--- src/rtl/tx_sched_pkg.sv ---
// tx_sched_pkg: K-code constants, scheduler state enum and CRC-8 step shared by tx_link_scheduler (optional CRC via TX_SCHED_CRC_EN)
package tx_sched_pkg;
  localparam logic [7:0] K28_5 = 8'hBC;
  localparam logic [7:0] K27_7 = 8'hFB;
  localparam logic [7:0] K29_7 = 8'hFD;
  localparam logic [7:0] K28_0 = 8'h1C;
  typedef enum logic [2:0] {
    ST_TRAIN, ST_IDLE, ST_SOP, ST_CHID, ST_PAY,
`ifdef TX_SCHED_CRC_EN
    ST_CRC,
`endif
    ST_EOP
  } state_t;
  function automatic logic [7:0] crc8_step(input logic [7:0] c, input logic [7:0] d);
    logic [7:0] r;
    r = c ^ d;
    for (int i = 0; i < 8; i++) r = r[7] ? ({r[6:0], 1'b0} ^ 8'h07) : {r[6:0], 1'b0};
    return r;
  endfunction
endpackage

--- src/rtl/tx_rr_arbiter.sv ---
// tx_rr_arbiter: combinational round-robin pick of the first requester after i_last
// ports: i_req (request vector), i_last (last granted index), o_grant (chosen index), o_any (any request)
module tx_rr_arbiter #(
  parameter int NUM_CH = 2
) (
  input  logic [NUM_CH-1:0] i_req,
  input  logic [2:0]        i_last,
  output logic [2:0]        o_grant,
  output logic              o_any
);
  always_comb begin
    o_any = |i_req;
    o_grant = '0;
    // wrapped group first, then channels above i_last override so they take priority
    for (int k = NUM_CH - 1; k >= 0; k--) if (i_req[k] && 3'(k) <= i_last) o_grant = 3'(k);
    for (int k = NUM_CH - 1; k >= 0; k--) if (i_req[k] && 3'(k) > i_last) o_grant = 3'(k);
  end
endmodule

--- src/rtl/tx_link_scheduler.sv ---
// tx_link_scheduler: per-symbol 8b/10b feeder with link training, RR packet framing, idle fill and comma realignment
// ports: pclk/reset (sync, active-high); req_valid/req_data/req_last/req_ready per-channel byte stream;
//        k_err/err_clr/err_sticky encoder error flag; tx_data/tx_kin encoder symbol; link_up; cur_ch owner
// define TX_SCHED_CRC_EN to append a CRC-8 symbol over CHID+payload before EOP
module tx_link_scheduler
  import tx_sched_pkg::*;
#(
  parameter int NUM_CH         = 2,
  parameter int TRAIN_LEN      = 64,
  parameter int ALIGN_INTERVAL = 256
) (
  input  logic                pclk,
  input  logic                reset,
  input  logic [NUM_CH-1:0]   req_valid,
  input  logic [NUM_CH*8-1:0] req_data,
  input  logic [NUM_CH-1:0]   req_last,
  output logic [NUM_CH-1:0]   req_ready,
  input  logic                k_err,
  input  logic                err_clr,
  output logic [7:0]          tx_data,
  output logic                tx_kin,
  output logic                link_up,
  output logic                err_sticky,
  output logic [2:0]          cur_ch
);
  localparam int TW = $clog2(TRAIN_LEN + 1);
  state_t        r_state;
  logic [TW-1:0] r_train_cnt;
  logic [8:0]    r_align_cnt;
  logic [2:0]    r_last_grant, r_cur_ch;
  logic [7:0]    r_tx_data;
  logic          r_tx_kin, r_link_up, r_err;
`ifdef TX_SCHED_CRC_EN
  logic [7:0]    r_crc;
`endif
  logic [2:0]    w_grant;
  logic          w_any, w_sel_valid, w_sel_last, w_align_due;
  logic [7:0]    w_sel_data;
  assign w_align_due = r_align_cnt >= 9'(ALIGN_INTERVAL - 1);
  always_comb begin
    w_sel_valid = 1'b0;
    w_sel_last = 1'b0;
    w_sel_data = '0;
    req_ready = '0;
    for (int k = 0; k < NUM_CH; k++) begin
      if (r_cur_ch == 3'(k)) begin
        w_sel_valid = req_valid[k];
        w_sel_last = req_last[k];
        w_sel_data = req_data[8*k +: 8];
      end
      req_ready[k] = r_state == ST_PAY && r_cur_ch == 3'(k);
    end
  end
  // at EOP the packet owner is the effective last grant for the back-to-back pick
  tx_rr_arbiter #(.NUM_CH(NUM_CH)) u_arb (
    .i_req  (req_valid),
    .i_last (r_state == ST_EOP ? r_cur_ch : r_last_grant),
    .o_grant(w_grant),
    .o_any  (w_any)
  );
  always_ff @(posedge pclk) begin
    if (reset) begin
      r_state <= ST_TRAIN;
      r_train_cnt <= '0;
      r_align_cnt <= '0;
      r_last_grant <= 3'(NUM_CH - 1);
      r_cur_ch <= '0;
      r_tx_data <= K28_5;
      r_tx_kin <= 1'b1;
      r_link_up <= 1'b0;
      r_err <= 1'b0;
`ifdef TX_SCHED_CRC_EN
      r_crc <= '0;
`endif
    end else begin
      r_err <= k_err | (r_err & ~err_clr);
      // commas are only emitted in TRAIN and IDLE, so those states restart the spacing count
      r_align_cnt <= (r_state == ST_TRAIN || r_state == ST_IDLE) ? '0 :
                     (&r_align_cnt) ? r_align_cnt : r_align_cnt + 9'd1;
      case (r_state)
        ST_TRAIN: begin
          r_tx_data <= K28_5;
          r_tx_kin <= 1'b1;
          r_train_cnt <= r_train_cnt + 1'b1;
          if (r_train_cnt == TW'(TRAIN_LEN - 1)) begin
            r_state <= ST_IDLE;
            r_link_up <= 1'b1;
          end
        end
        ST_IDLE: begin
          r_tx_data <= K28_5;
          r_tx_kin <= 1'b1;
          if (w_any) begin
            r_cur_ch <= w_grant;
            r_state <= ST_SOP;
          end
        end
        ST_SOP: begin
          r_tx_data <= K27_7;
          r_tx_kin <= 1'b1;
          r_state <= ST_CHID;
        end
        ST_CHID: begin
          r_tx_data <= {5'b0, r_cur_ch};
          r_tx_kin <= 1'b0;
`ifdef TX_SCHED_CRC_EN
          r_crc <= crc8_step(8'h00, {5'b0, r_cur_ch});
`endif
          r_state <= ST_PAY;
        end
        ST_PAY: begin
          r_tx_data <= w_sel_valid ? w_sel_data : K28_0;
          r_tx_kin <= ~w_sel_valid;
`ifdef TX_SCHED_CRC_EN
          if (w_sel_valid) r_crc <= crc8_step(r_crc, w_sel_data);
          if (w_sel_valid && w_sel_last) r_state <= ST_CRC;
        end
        ST_CRC: begin
          r_tx_data <= r_crc;
          r_tx_kin <= 1'b0;
          r_state <= ST_EOP;
`else
          if (w_sel_valid && w_sel_last) r_state <= ST_EOP;
`endif
        end
        ST_EOP: begin
          r_tx_data <= K29_7;
          r_tx_kin <= 1'b1;
          r_last_grant <= r_cur_ch;
          if (w_any && !w_align_due) begin
            r_cur_ch <= w_grant;
            r_state <= ST_SOP;
          end else r_state <= ST_IDLE;
        end
        default: r_state <= ST_TRAIN;
      endcase
    end
  end
  assign tx_data = r_tx_data;
  assign tx_kin = r_tx_kin;
  assign link_up = r_link_up;
  assign err_sticky = r_err;
  assign cur_ch = r_cur_ch;
endmodule

--- config.mk ---
export PLATFORM = asap7
export DESIGN_NAME = tx_link_scheduler
export DESIGN_NICKNAME = d
export VERILOG_FILES = /design/src/rtl/tx_sched_pkg.sv /design/src/rtl/tx_rr_arbiter.sv /design/src/rtl/tx_link_scheduler.sv
export SDC_FILE = /design/constraint.sdc
export NUM_CORES = 1
export LEC_CHECK = 0
export BUFFER_PORTS_ARGS = -buffer_cell BUFx4_ASAP7_75t_R
export CORE_ASPECT_RATIO = 1.5
export CORE_MARGIN = 1
export CORE_UTILIZATION = 60
export CORNER = TC
export DETAILED_ROUTE_END_ITERATION = 10
export HOLD_SLACK_MARGIN = 6.0
export PLACE_DENSITY = 0.88
export REMOVE_ABC_BUFFERS = 1
export SYNTH_ARGS = -nofsm -noshare
export SYNTH_HDL_FRONTEND = slang
export SYNTH_SLANG_ARGS = --single-unit
--- constraint.sdc ---
# times in ps, capacitances in fF
create_clock -name pclk -period 450 [get_ports pclk]
set_input_delay 67.5 -clock pclk [delete_from_list [all_inputs] [get_ports pclk]]
set_output_delay 67.5 -clock pclk [all_outputs]
set_load 5 [all_outputs]
* Word level (Yosys, flattened, before mapping)
Index checks and enable logic that the tools add are counted.
** Word-level totals
- Input bits :: 24
- Output and inout bits :: 16
- Register bits after elaboration :: 36
** Operators by class
- Bitwise gates (word level) :: 4
- $add $sub $neg :: 2
- Mux-type cells :: 21
- $lt $le $gt $ge :: 3
- Equality and inequality tests :: 11
- Reduce and logical (&&, ||, !) cells :: 21
** Operator list (count)
- one-hot mux 8 bit (5 select lines) :: 1
- two-way mux 3 bit :: 8
- two-way mux 8 bit :: 3
- one-hot mux 3 bit (6 select lines) :: 1
- adder 9 x 1 -> 9 bit (second input constant) :: 1
- >= comparator 9 x 8 -> 1 bit (second input constant) :: 1
- AND reduction 9 bit :: 1
- adder 7 x 1 -> 7 bit (second input constant) :: 1
- == test 7 x 6 -> 1 bit (second input constant) :: 1
- == test 3 x 1 -> 1 bit (second input constant) :: 2
- == test 3 x 2 -> 1 bit (second input constant) :: 2
- == test 3 bit (second input constant) :: 2
- logical AND 1 bit :: 6
- logical NOT 3 bit :: 2
- inequality test 2 x 1 -> 1 bit (second input constant) :: 3
- one-hot mux 3 bit (2 select lines) :: 1
- AND reduction 3 bit :: 2
- OR reduction 2 bit :: 3
- two-way mux 1 bit :: 5
- nonzero test 5 bit :: 1
- OR reduction 4 bit :: 1
- greater-than comparator 1 x 3 -> 1 bit (first input constant) :: 1
- less-or-equal comparator 1 x 3 -> 1 bit (first input constant) :: 1
- one-hot mux 1 bit (3 select lines) :: 1
- other kinds (10) :: 11

* Longest topological paths before layout
Gate-level depths: netlist of the first run.
- Depth in word-level cells :: 9
- Depth in mapped cells :: 6
- Mapped depth without buffers :: 4

* Cells and area by module
A second synthesis of the first run with hierarchy kept.
** Unflattened totals
- Cells, all modules :: 209
- Area, all modules :: 27.658 µm²
** By module, submodules not included
- tx_link_scheduler :: area each 27.133 µm², cells each 202, times used 1
- tx_rr_arbiter :: area each 0.525 µm², cells each 7, times used 1

* Worst setup path before layout of the first run
No wires, ideal clock.
- Kind :: reg2out
- Start :: register r_state[1]
- End :: output port req_ready[0]
- Stages on the path, launching flop included :: 6
- Data required time :: 382.5 ps
- Data arrival time :: 166.0 ps
- Setup slack :: 216.5 ps
- Cell sequence :: DFFHQNx1 BUFx3 NAND2x1 OR2x2 BUFx3 NOR2x1
** Between the ends
- Cells in the longest elaborated chain, start to end :: 2
** Ends and longest elaborated chain
- start, declared :: RTL line tx_link_scheduler.sv:27 : state_t r_state;
- start signal, assigned :: RTL line tx_link_scheduler.sv:63 : r_state <= ST_TRAIN;
- start signal, assigned :: RTL line tx_link_scheduler.sv:86 : r_state <= ST_IDLE;
- start signal, assigned :: RTL line tx_link_scheduler.sv:95 : r_state <= ST_SOP;
- == test 3 bit :: RTL line tx_link_scheduler.sv:51 : req_ready[k] = r_state == ST_PAY && r_cur_ch == 3'(k);
- logical AND 1 bit :: RTL line tx_link_scheduler.sv:51
- end, declared :: RTL line tx_link_scheduler.sv:17 : output logic [NUM_CH-1:0] req_ready,
Every way passes these cells.

* Final worst setup path of the first run
Same ends and word-level chain as after synthesis.

==> results of run 1 <==
-- cell type report --
type	count	area, sq um	share of cell area
Sequential cell	34	9.91	0.308
Tie cell	2	0.0875	0.00272
Clock buffer	8	0.758	0.0236
Multi-Input combinational cell	146	14.9	0.463
Tap cell	60	1.75	0.0543
Inverter	23	1.01	0.0313
Timing Repair Buffer	37	3.78	0.117
-- cell families after synthesis --
group / Yosys count
flops: 34
simple gates: 88
compound gates: 54
other cells: 1
buf+inv: 36
xor+xnor: 4
-- cells in the final DEF, fill, tap and decap left out, types with 5 or more instances in the layout --
cell type and count:
AO21x1 25, NAND2x1 17, AOI21x1 6, AND2x2 18, NOR2x1 15, OA21x2 7, OR3x1 14, AND3x1 6
DFFHQNx1 34, BUFx2 6, BUFx4 37, OA211x2 5, INVx1 23
-- per-layer routing --
layer | up-vias | wire length (microns) | track usage
M1 | 801 | - | -
M2 | 1008 | 181 | 0.171
M3 | 90 | 238 | 0.165
M4 | 22 | 35 | 0.0229
M5 | 0 | 22 | 0.0328
M6 | 0 | 0 | 0
M7 | - | 0 | 0
-- stage by stage --
stage               std cells  instance area, sq um  utilization  setup slack (ps)
floorplan                 205                  25.9            -               166
global placement          302                  31.4        0.719               154
detailed placement        302                  31.4        0.719               151
CTS                       310                  32.2        0.736              91.2
global route              310                  32.2        0.736              78.0
finish                    310                  32.2        0.736              90.7
-- path summary, 6_finish.rpt --
path | start | end | slack, ps | depth (start not counted)
hold reg to reg | r_last_grant[2] | r_last_grant[2] | 54 | 1
setup / recovery | r_state[1] | req_ready[0] | 91 | 4
hold / removal | reset | link_up | 43 | 2
setup reg to reg | cur_ch[0] | r_state[0] | 166 | 4
-- sequential cells by signal (all words and copies together), names as in the netlist --
signal        flops
r_last_grant      3
err_sticky        1
r_train_cnt       7
tx_kin            1
cur_ch            1
link_up           1
r_state           3
tx_data           8
r_align_cnt       9
-- power groups by stage --
stage	registers [W]	logic, W	clock network [W]
global route	0.0000901	0.0000146	0.0000586
finish	0.0000901	0.0000141	0.0000558
detailed placement	0.0000940	0.0000141	0
global placement	0.0000940	0.0000140	0
floorplan	0.0000940	0.00000698	0
CTS	0.0000901	0.0000141	0.0000563
==> impl_metrics.env, run 1 <==
export IMPL_ir_drop_uv=2820
export IMPL_synthSimpleGateAreaFrac=0.303
export IMPL_worst_path_buf_inv=1
export IMPL_portBuffers=37
export IMPL_status="finished, final reports clean"
export IMPL_die_x_microns=7.46
export IMPL_hold_path_class="input pin to flip-flop"
export IMPL_synth_comb_area_leader="simple AND/OR/NAND/NOR gates"
export IMPL_dp_hpwl_microns=368
export IMPL_grt_max_degree=18
export IMPL_async_flop_share=0
export IMPL_drive_gt1_frac=0.356
export IMPL_relSlewSlack=0.608
export IMPL_final_setup_viol_count=0
export IMPL_crit_arrival_ps=292
export IMPL_grt_first_pass_wirelength_microns=803
export IMPL_grt_pass1_vias=1824
export IMPL_yosys_warnings=1
export IMPL_power_leakage_nw=29.7
export IMPL_die_area_sq_um=76.1
export IMPL_critPathTopFamily="flip-flops"
export IMPL_drc_errors=0
export IMPL_ctsHoldBuffers=0
export IMPL_placementRows=30
export IMPL_criticalPathCategory="flip-flop to primary output"
export IMPL_tns_ps=0
export IMPL_cts_root_buf="BUFx2"
export IMPL_synth_compound_area_frac=0.227
export IMPL_die_h_microns=10.2
export IMPL_p_int_w=0.000125
export IMPL_powerDensity_nw_per_um2=4970
export IMPL_nFillCells=239
export IMPL_crit_path_end_kind="primary output"
export IMPL_vias=1921
export IMPL_cts_buffer_depth=2
export IMPL_startpoint_type="flip-flop"
export IMPL_gp_congestion=0.482
export IMPL_synth_fa_ha_area_frac=0
export IMPL_firstDrtPassIters=2
export IMPL_slowest_stage="DFFHQNx1"
export IMPL_track_usage=0.0804
export IMPL_drt_iter0_drc=62
export IMPL_cap_violations=0
export IMPL_finalPower_w=0.000160
export IMPL_cts_tree="done"
export IMPL_grt_setup_unrepaired="false"
export IMPL_hold_viol=0
export IMPL_fin_hold_ws_ps=42.7
export IMPL_numCtsBuffers=5
export IMPL_area_delta_synth_final_pct=19.8
export IMPL_synthTopCellsByArea="DFFHQNx1, AO21x1, AND2x2, NAND2x1, NOR2x1"
export IMPL_syn_inst=217
export IMPL_synth_xor_area_frac=0.0239
export IMPL_cp_cell_sequence="NAND2x1 > OR2x2 > NOR2x1 > BUFx4"
export IMPL_critPathRequiredTime_ps=383
export IMPL_critical_path_max_fanout=17
export IMPL_fin_crit_ps=359
export IMPL_n_antenna_cell=0
export IMPL_h_tree_depth=2
export IMPL_postRouteWirelength_microns=477
export IMPL_maxSlewViolCount=0
export IMPL_cts_resized=0
export IMPL_final_period_utilization=0.798
export IMPL_synth_area_leader_cell="DFFHQNx1"
export IMPL_p_sw_w=0.0000353
export IMPL_ys_seq_elements=34
export IMPL_synth_seq_area_share=0.369
export IMPL_nNetsFinal=273
export IMPL_start_util=0.614
export IMPL_synth_top_area_share=0.369
export IMPL_worst_pin_slew_ps=125
export IMPL_cpPeakStageDelay_ps=104
export IMPL_fmax_mhz=2780
export IMPL_via_per_inst=6.20
export IMPL_io_pins=40
export IMPL_wl_per_cell_microns=1.54
export IMPL_ant_nets=0
export IMPL_cts_setup_buffers=0
export IMPL_grt_overflow=0
export IMPL_synth_common_cells="DFFHQNx1, AO21x1, INVx1, AND2x2, NAND2x1"
export IMPL_clock_latency_ps=51
export IMPL_p_clk_frac=0.349
export IMPL_swShare=0.221
export IMPL_netlist_area_sq_um=26.9
export IMPL_synth_most_common_cell="DFFHQNx1"
export IMPL_core_area_sq_um=43.7
export IMPL_synth_avg_cell_area_sq_um=0.124
export IMPL_synth_cell_type_count=34
export IMPL_clock_sinks=34
export IMPL_p_seq_frac=0.563
export IMPL_final_setup_skew_ps=5.04
export IMPL_power_frac_comb=0.088
export IMPL_clk_pin_slew_ps=31
export IMPL_synth_ff_type="DFFHQNx1"
No activity file was read; power rests on OpenSTA's default activity.
==> run 2, diff against run 1 <==
--- a/config.mk
+++ b/config.mk
@@ -8,11 +8,11 @@
 export BUFFER_PORTS_ARGS = -buffer_cell BUFx4_ASAP7_75t_R
 export CORE_ASPECT_RATIO = 1.5
 export CORE_MARGIN = 1
-export CORE_UTILIZATION = 60
+export CORE_UTILIZATION = 50
 export CORNER = TC
 export DETAILED_ROUTE_END_ITERATION = 10
 export HOLD_SLACK_MARGIN = 6.0
-export PLACE_DENSITY = 0.88
+export PLACE_DENSITY = 0.79
 export REMOVE_ABC_BUFFERS = 1
 export SYNTH_ARGS = -nofsm -noshare
 export SYNTH_HDL_FRONTEND = slang
==> constraint.sdc (replaced) <==
# times in ps, capacitances in fF
create_clock -name pclk -period 320 [get_ports pclk]
set_input_delay 48 -clock pclk [delete_from_list [all_inputs] [get_ports pclk]]
set_output_delay 48 -clock pclk [all_outputs]
set_load 5 [all_outputs]
==> run 2 against run 1 <==
Flip-flop and latch count did not move. Clock-buffer cell count fell by 1. Register-to-register slack got worse by 92 ps. Cell count rose by 1.9%. Largest cell class unchanged.
==> impl_metrics.env, run 2 (synthesized netlist as in run 1, its figures left out) <==
export IMPL_startpoint_type="flip-flop"
export IMPL_cts_buffer_depth=2
export IMPL_grt_first_pass_wirelength_microns=820
export IMPL_criticalPathCategory="flip-flop to primary output"
export IMPL_final_setup_viol_count=0
export IMPL_h_tree_depth=2
export IMPL_drt_iter0_drc=81
export IMPL_area_delta_synth_final_pct=21.4
export IMPL_nFillCells=310
export IMPL_critPathRequiredTime_ps=272
export IMPL_worst_pin_slew_ps=115
export IMPL_ir_drop_uv=2170
export IMPL_grt_setup_unrepaired="false"
export IMPL_vias=1909
export IMPL_tns_ps=0
export IMPL_track_usage=0.0710
export IMPL_clock_latency_ps=51
export IMPL_final_common_cell="BUFx4"
export IMPL_ant_nets=0
export IMPL_post_route_util=0.636
export IMPL_drive_gt1_frac=0.369
export IMPL_cts_root_buf="BUFx2"
export IMPL_gp_congestion=0.502
export IMPL_nNetsFinal=276
export IMPL_maxSlewViolCount=0
export IMPL_relSlewSlack=0.642
export IMPL_fin_hold_ws_ps=22.2
export IMPL_firstDrtPassIters=3
export IMPL_n_antenna_cell=0
export IMPL_crit_path_end_kind="primary output"
export IMPL_core_area_sq_um=51.3
export IMPL_final_setup_skew_ps=4.56
export IMPL_cts_resized=0
export IMPL_status="finished, final reports clean"
export IMPL_layout_common_cells="BUFx4, DFFHQNx1, AO21x1"
export IMPL_crit_arrival_ps=258
export IMPL_start_util=0.524
export IMPL_portBuffers=37
export IMPL_final_period_utilization=0.956
export IMPL_cts_setup_buffers=0
export IMPL_die_x_microns=7.99
export IMPL_top_register="r_align_cnt"
export IMPL_cts_tree="done"
export IMPL_largest_reg_flops=9
export IMPL_fin_crit_ps=306
export IMPL_critical_path_max_fanout=11
export IMPL_powerDensity_nw_per_um2=7000
export IMPL_pre_cts_ws_ps=66.0
export IMPL_numCtsBuffers=5
export IMPL_clk_pin_slew_ps=31
export IMPL_dp_hpwl_microns=379
export IMPL_placementRows=32
export IMPL_grt_overflow=0
export IMPL_io_pins=40
export IMPL_grt_max_degree=16
export IMPL_worst_slack_ps=14.1
export IMPL_clock_sinks=34
export IMPL_cap_violations=0
export IMPL_ctsHoldBuffers=0
export IMPL_hold_path_class="input pin to flip-flop"
export IMPL_wl_per_cell_microns=1.53
export IMPL_power_leakage_nw=30.5
export IMPL_via_per_inst=6.04
export IMPL_hold_viol=0
export IMPL_die_h_microns=11.0
export IMPL_fmax_mhz=3270
export IMPL_grt_pass1_vias=1854
export IMPL_die_area_sq_um=87.7
export IMPL_postRouteWirelength_microns=482
export IMPL_drc_errors=0
run 2: changes by cell type in the layout (fill, tap and decap cells not counted), sizes merged:
cell | previous run | this run
BUF | 45 | 47
run 2: layout make-up:
| type | instances | area, sq um | area share |
|---|---|---|---|
| clock buffer | 7 | 0.773 | 0.0237 |
| inverter | 23 | 1.01 | 0.0308 |
| multi-input combinational | 146 | 14.9 | 0.457 |
| sequential | 34 | 9.94 | 0.305 |
| tap | 64 | 1.87 | 0.0572 |
| tie | 2 | 0.0875 | 0.00268 |
| timing repair buffer | 40 | 4.04 | 0.124 |
run 2: final timing paths:
kind	cells after the start	end	from	slack (ps)
setup reg to reg	4	cur_ch[0]	r_state[2]	74
setup / recovery	4	req_ready[0]	r_state[0]	14
hold reg to reg	1	r_last_grant[1]	r_last_grant[1]	54
hold / removal	2	link_up	reset	22
run 2: routing by layer:
metal	wire, microns	global-route usage	up-vias
M2	184	0.142	1004
M6	0	0	0
M1	-	-	806
M4	28	0.0184	18
M5	15	0.0275	0
M3	253	0.155	81
M7	0	0	-
run 2: metrics by stage:
step                      area [sq um]  total power [W]  instances
after floorplan                   25.9         0.000142        205
after global placement            31.8         0.000152        309
after detailed placement          31.8         0.000152        309
after CTS                         32.6         0.000230        316
after global routing              32.6         0.000234        316
final                             32.6         0.000228        316
run 2: power by group:
group	switching [W]	internal (W)	total [W]
combinational	0.00000790	0.0000119	0.0000198
clock	0.0000398	0.0000420	0.0000819
sequential	0.000000933	0.000126	0.000127
total	0.0000487	0.000180	0.000228
run 2: critical path: stages (launching register included):
cell,delay [ps]
DFFHQNx2,87
NAND2x1,26
OR2x2,41
NOR2x1,15
BUFx4,36
==> run 3, diff against run 2 <==
--- a/config.mk
+++ b/config.mk
@@ -6,9 +6,11 @@
 export NUM_CORES = 1
 export LEC_CHECK = 0
 export BUFFER_PORTS_ARGS = -buffer_cell BUFx4_ASAP7_75t_R
+export CELL_PAD_IN_SITES_DETAIL_PLACEMENT = 1
+export CELL_PAD_IN_SITES_GLOBAL_PLACEMENT = 1
 export CORE_ASPECT_RATIO = 1.5
 export CORE_MARGIN = 1
-export CORE_UTILIZATION = 50
+export CORE_UTILIZATION = 39
 export CORNER = TC
 export DETAILED_ROUTE_END_ITERATION = 10
 export HOLD_SLACK_MARGIN = 6.0
==> run 3 against run 2 <==
Via count increased by 1.3%. Clock-buffer cell count increased by 1. Routed wire length increased by 8.3%. Setup slack improved by 2.0 ps. Power decreased by 3.1%. Register-to-register slack got worse by 9.9 ps. Critical path type unchanged. Largest power group unchanged.
==> impl_metrics.env, run 3 (synthesized netlist as in run 1, its figures left out) <==
export IMPL_status="finished, final reports clean"
export IMPL_power_leakage_nw=30.4
export IMPL_via_per_inst=5.91
export IMPL_die_x_microns=8.78
export IMPL_m2_length_microns=200
export IMPL_core_area_sq_um=67.4
export IMPL_final_common_cell="BUFx4"
export IMPL_clock_latency_ps=51
export IMPL_critPathTopFamily="simple AND/OR/NAND/NOR gates"
export IMPL_drc_errors=0
export IMPL_wl_m4_microns=25
export IMPL_postRouteWirelength_microns=522
export IMPL_dp_hpwl_microns=416
export IMPL_die_area_sq_um=107
export IMPL_slowest_stage="DFFHQNx2"
export IMPL_relSlewSlack=0.659
export IMPL_grt_first_pass_wirelength_microns=877
export IMPL_hold_path_class="input pin to flip-flop"
export IMPL_top_register="r_align_cnt"
export IMPL_layout_common_cells="BUFx4, DFFHQNx1, AO21x1"
export IMPL_grt_overflow=0
export IMPL_numCtsBuffers=5
export IMPL_drt_iter0_drc=46
export IMPL_tns_ps=0
export IMPL_worst_pin_slew_ps=109
export IMPL_startpoint_type="flip-flop"
export IMPL_die_h_microns=12.2
export IMPL_area_delta_synth_final_pct=22.3
export IMPL_final_setup_viol_count=0
export IMPL_fmax_mhz=3290
export IMPL_drive_gt1_frac=0.375
export IMPL_final_setup_skew_ps=4.91
export IMPL_hold_viol=0
export IMPL_wl_per_cell_microns=1.60
export IMPL_fin_cells=327
export IMPL_worst_path_buf_inv=1
export IMPL_grt_max_degree=16
export IMPL_largest_reg_flops=9
export IMPL_n_antenna_cell=0
export IMPL_clk_pin_slew_ps=32
export IMPL_cp_cell_sequence="NAND2x1 > OR2x2 > NOR2x1 > BUFx4"
export IMPL_clock_sinks=34
export IMPL_cpPeakStageDelay_ps=83
export IMPL_gp_congestion=0.514
export IMPL_dp_cells=318
export IMPL_ant_nets=0
export IMPL_cts_tree="done"
export IMPL_crit_arrival_ps=256
export IMPL_criticalPathCategory="flip-flop to primary output"
export IMPL_firstDrtPassIters=4
export IMPL_start_util=0.398
export IMPL_fin_hold_ws_ps=20.7
export IMPL_critPathRequiredTime_ps=272
export IMPL_grt_pass1_vias=1964
export IMPL_grt_setup_unrepaired="false"
export IMPL_maxSlewViolCount=0
export IMPL_portBuffers=37
export IMPL_nNetsFinal=276
export IMPL_ir_drop_uv=1790
export IMPL_placementRows=37
export IMPL_m3_length_microns=271
export IMPL_h_tree_depth=2
export IMPL_io_pins=40
export IMPL_final_period_utilization=0.950
export IMPL_critical_path_max_fanout=11
export IMPL_crit_path_end_kind="primary output"
export IMPL_cts_buffer_depth=2
export IMPL_fin_crit_ps=304
export IMPL_top_layer="M5"
export IMPL_cts_root_buf="BUFx2"
export IMPL_ctsHoldBuffers=0
export IMPL_powerDensity_nw_per_um2=6730
export IMPL_vias=1934
export IMPL_track_usage=0.0630
export IMPL_cap_violations=0
run 3: routing by layer:
layer  vias to the layer above  track usage
M1                         807            -
M2                        1037        0.125
M3                          71        0.139
M4                          19       0.0112
M5                           0       0.0296
M6                           0            0
M7                           -            0
run 3: metrics by stage:
step / setup slack [ps] / cell area (sq um) / util / power [W]
6_report: 16.1 / 32.9 / 0.487 / 0.000221
3_5_place_dp: 52.4 / 32.0 / 0.475 / 0.000152
4_1_cts: 1.86 / 32.7 / 0.485 / 0.000223
3_3_place_gp: 55.7 / 32.0 / 0.475 / 0.000152
2_1_floorplan: 41.4 / 25.9 / - / 0.000142
5_1_grt: 2.53 / 32.9 / 0.487 / 0.000228
run 3: layout make-up:
cell class	instances	area, sq um
Clock buffer	8	0.714
Fill cell	492	34.6
Inverter	23	1.01
Multi-Input combinational cell	146	14.9
Sequential cell	34	9.96
Tap cell	74	2.16
Tie cell	2	0.0875
Timing Repair Buffer	40	4.04
run 3: power by group:
| group | total (W) | switching [W] | internal, W |
|---|---|---|---|
| clock | 0.0000748 | 0.0000419 | 0.0000329 |
| combinational | 0.0000197 | 0.00000780 | 0.0000119 |
| sequential | 0.000127 | 0.000000986 | 0.000126 |
run 3: worst reg2reg max path: stages (launching register included):
cell	delay (ps)
DFFHQNx2	92
INVx1	57
AND4x1	47
AO211x2	29
AO31x2	21
run 3: final timing paths:
check,start,to,slack (ps),cells past startpoint
worst min-delay path,reset,link_up,21,2
worst min register to register,r_last_grant[2],r_last_grant[2],54,1
worst max register to register,r_state[2],cur_ch[0],64,4
worst max-delay path,r_state[1],req_ready[0],16,4
run 3: timing repair:
action,4_1_cts,5_1_grt
endpoints found under the setup margin,0,2
resized for setup,0,3
setup buffers,0,1
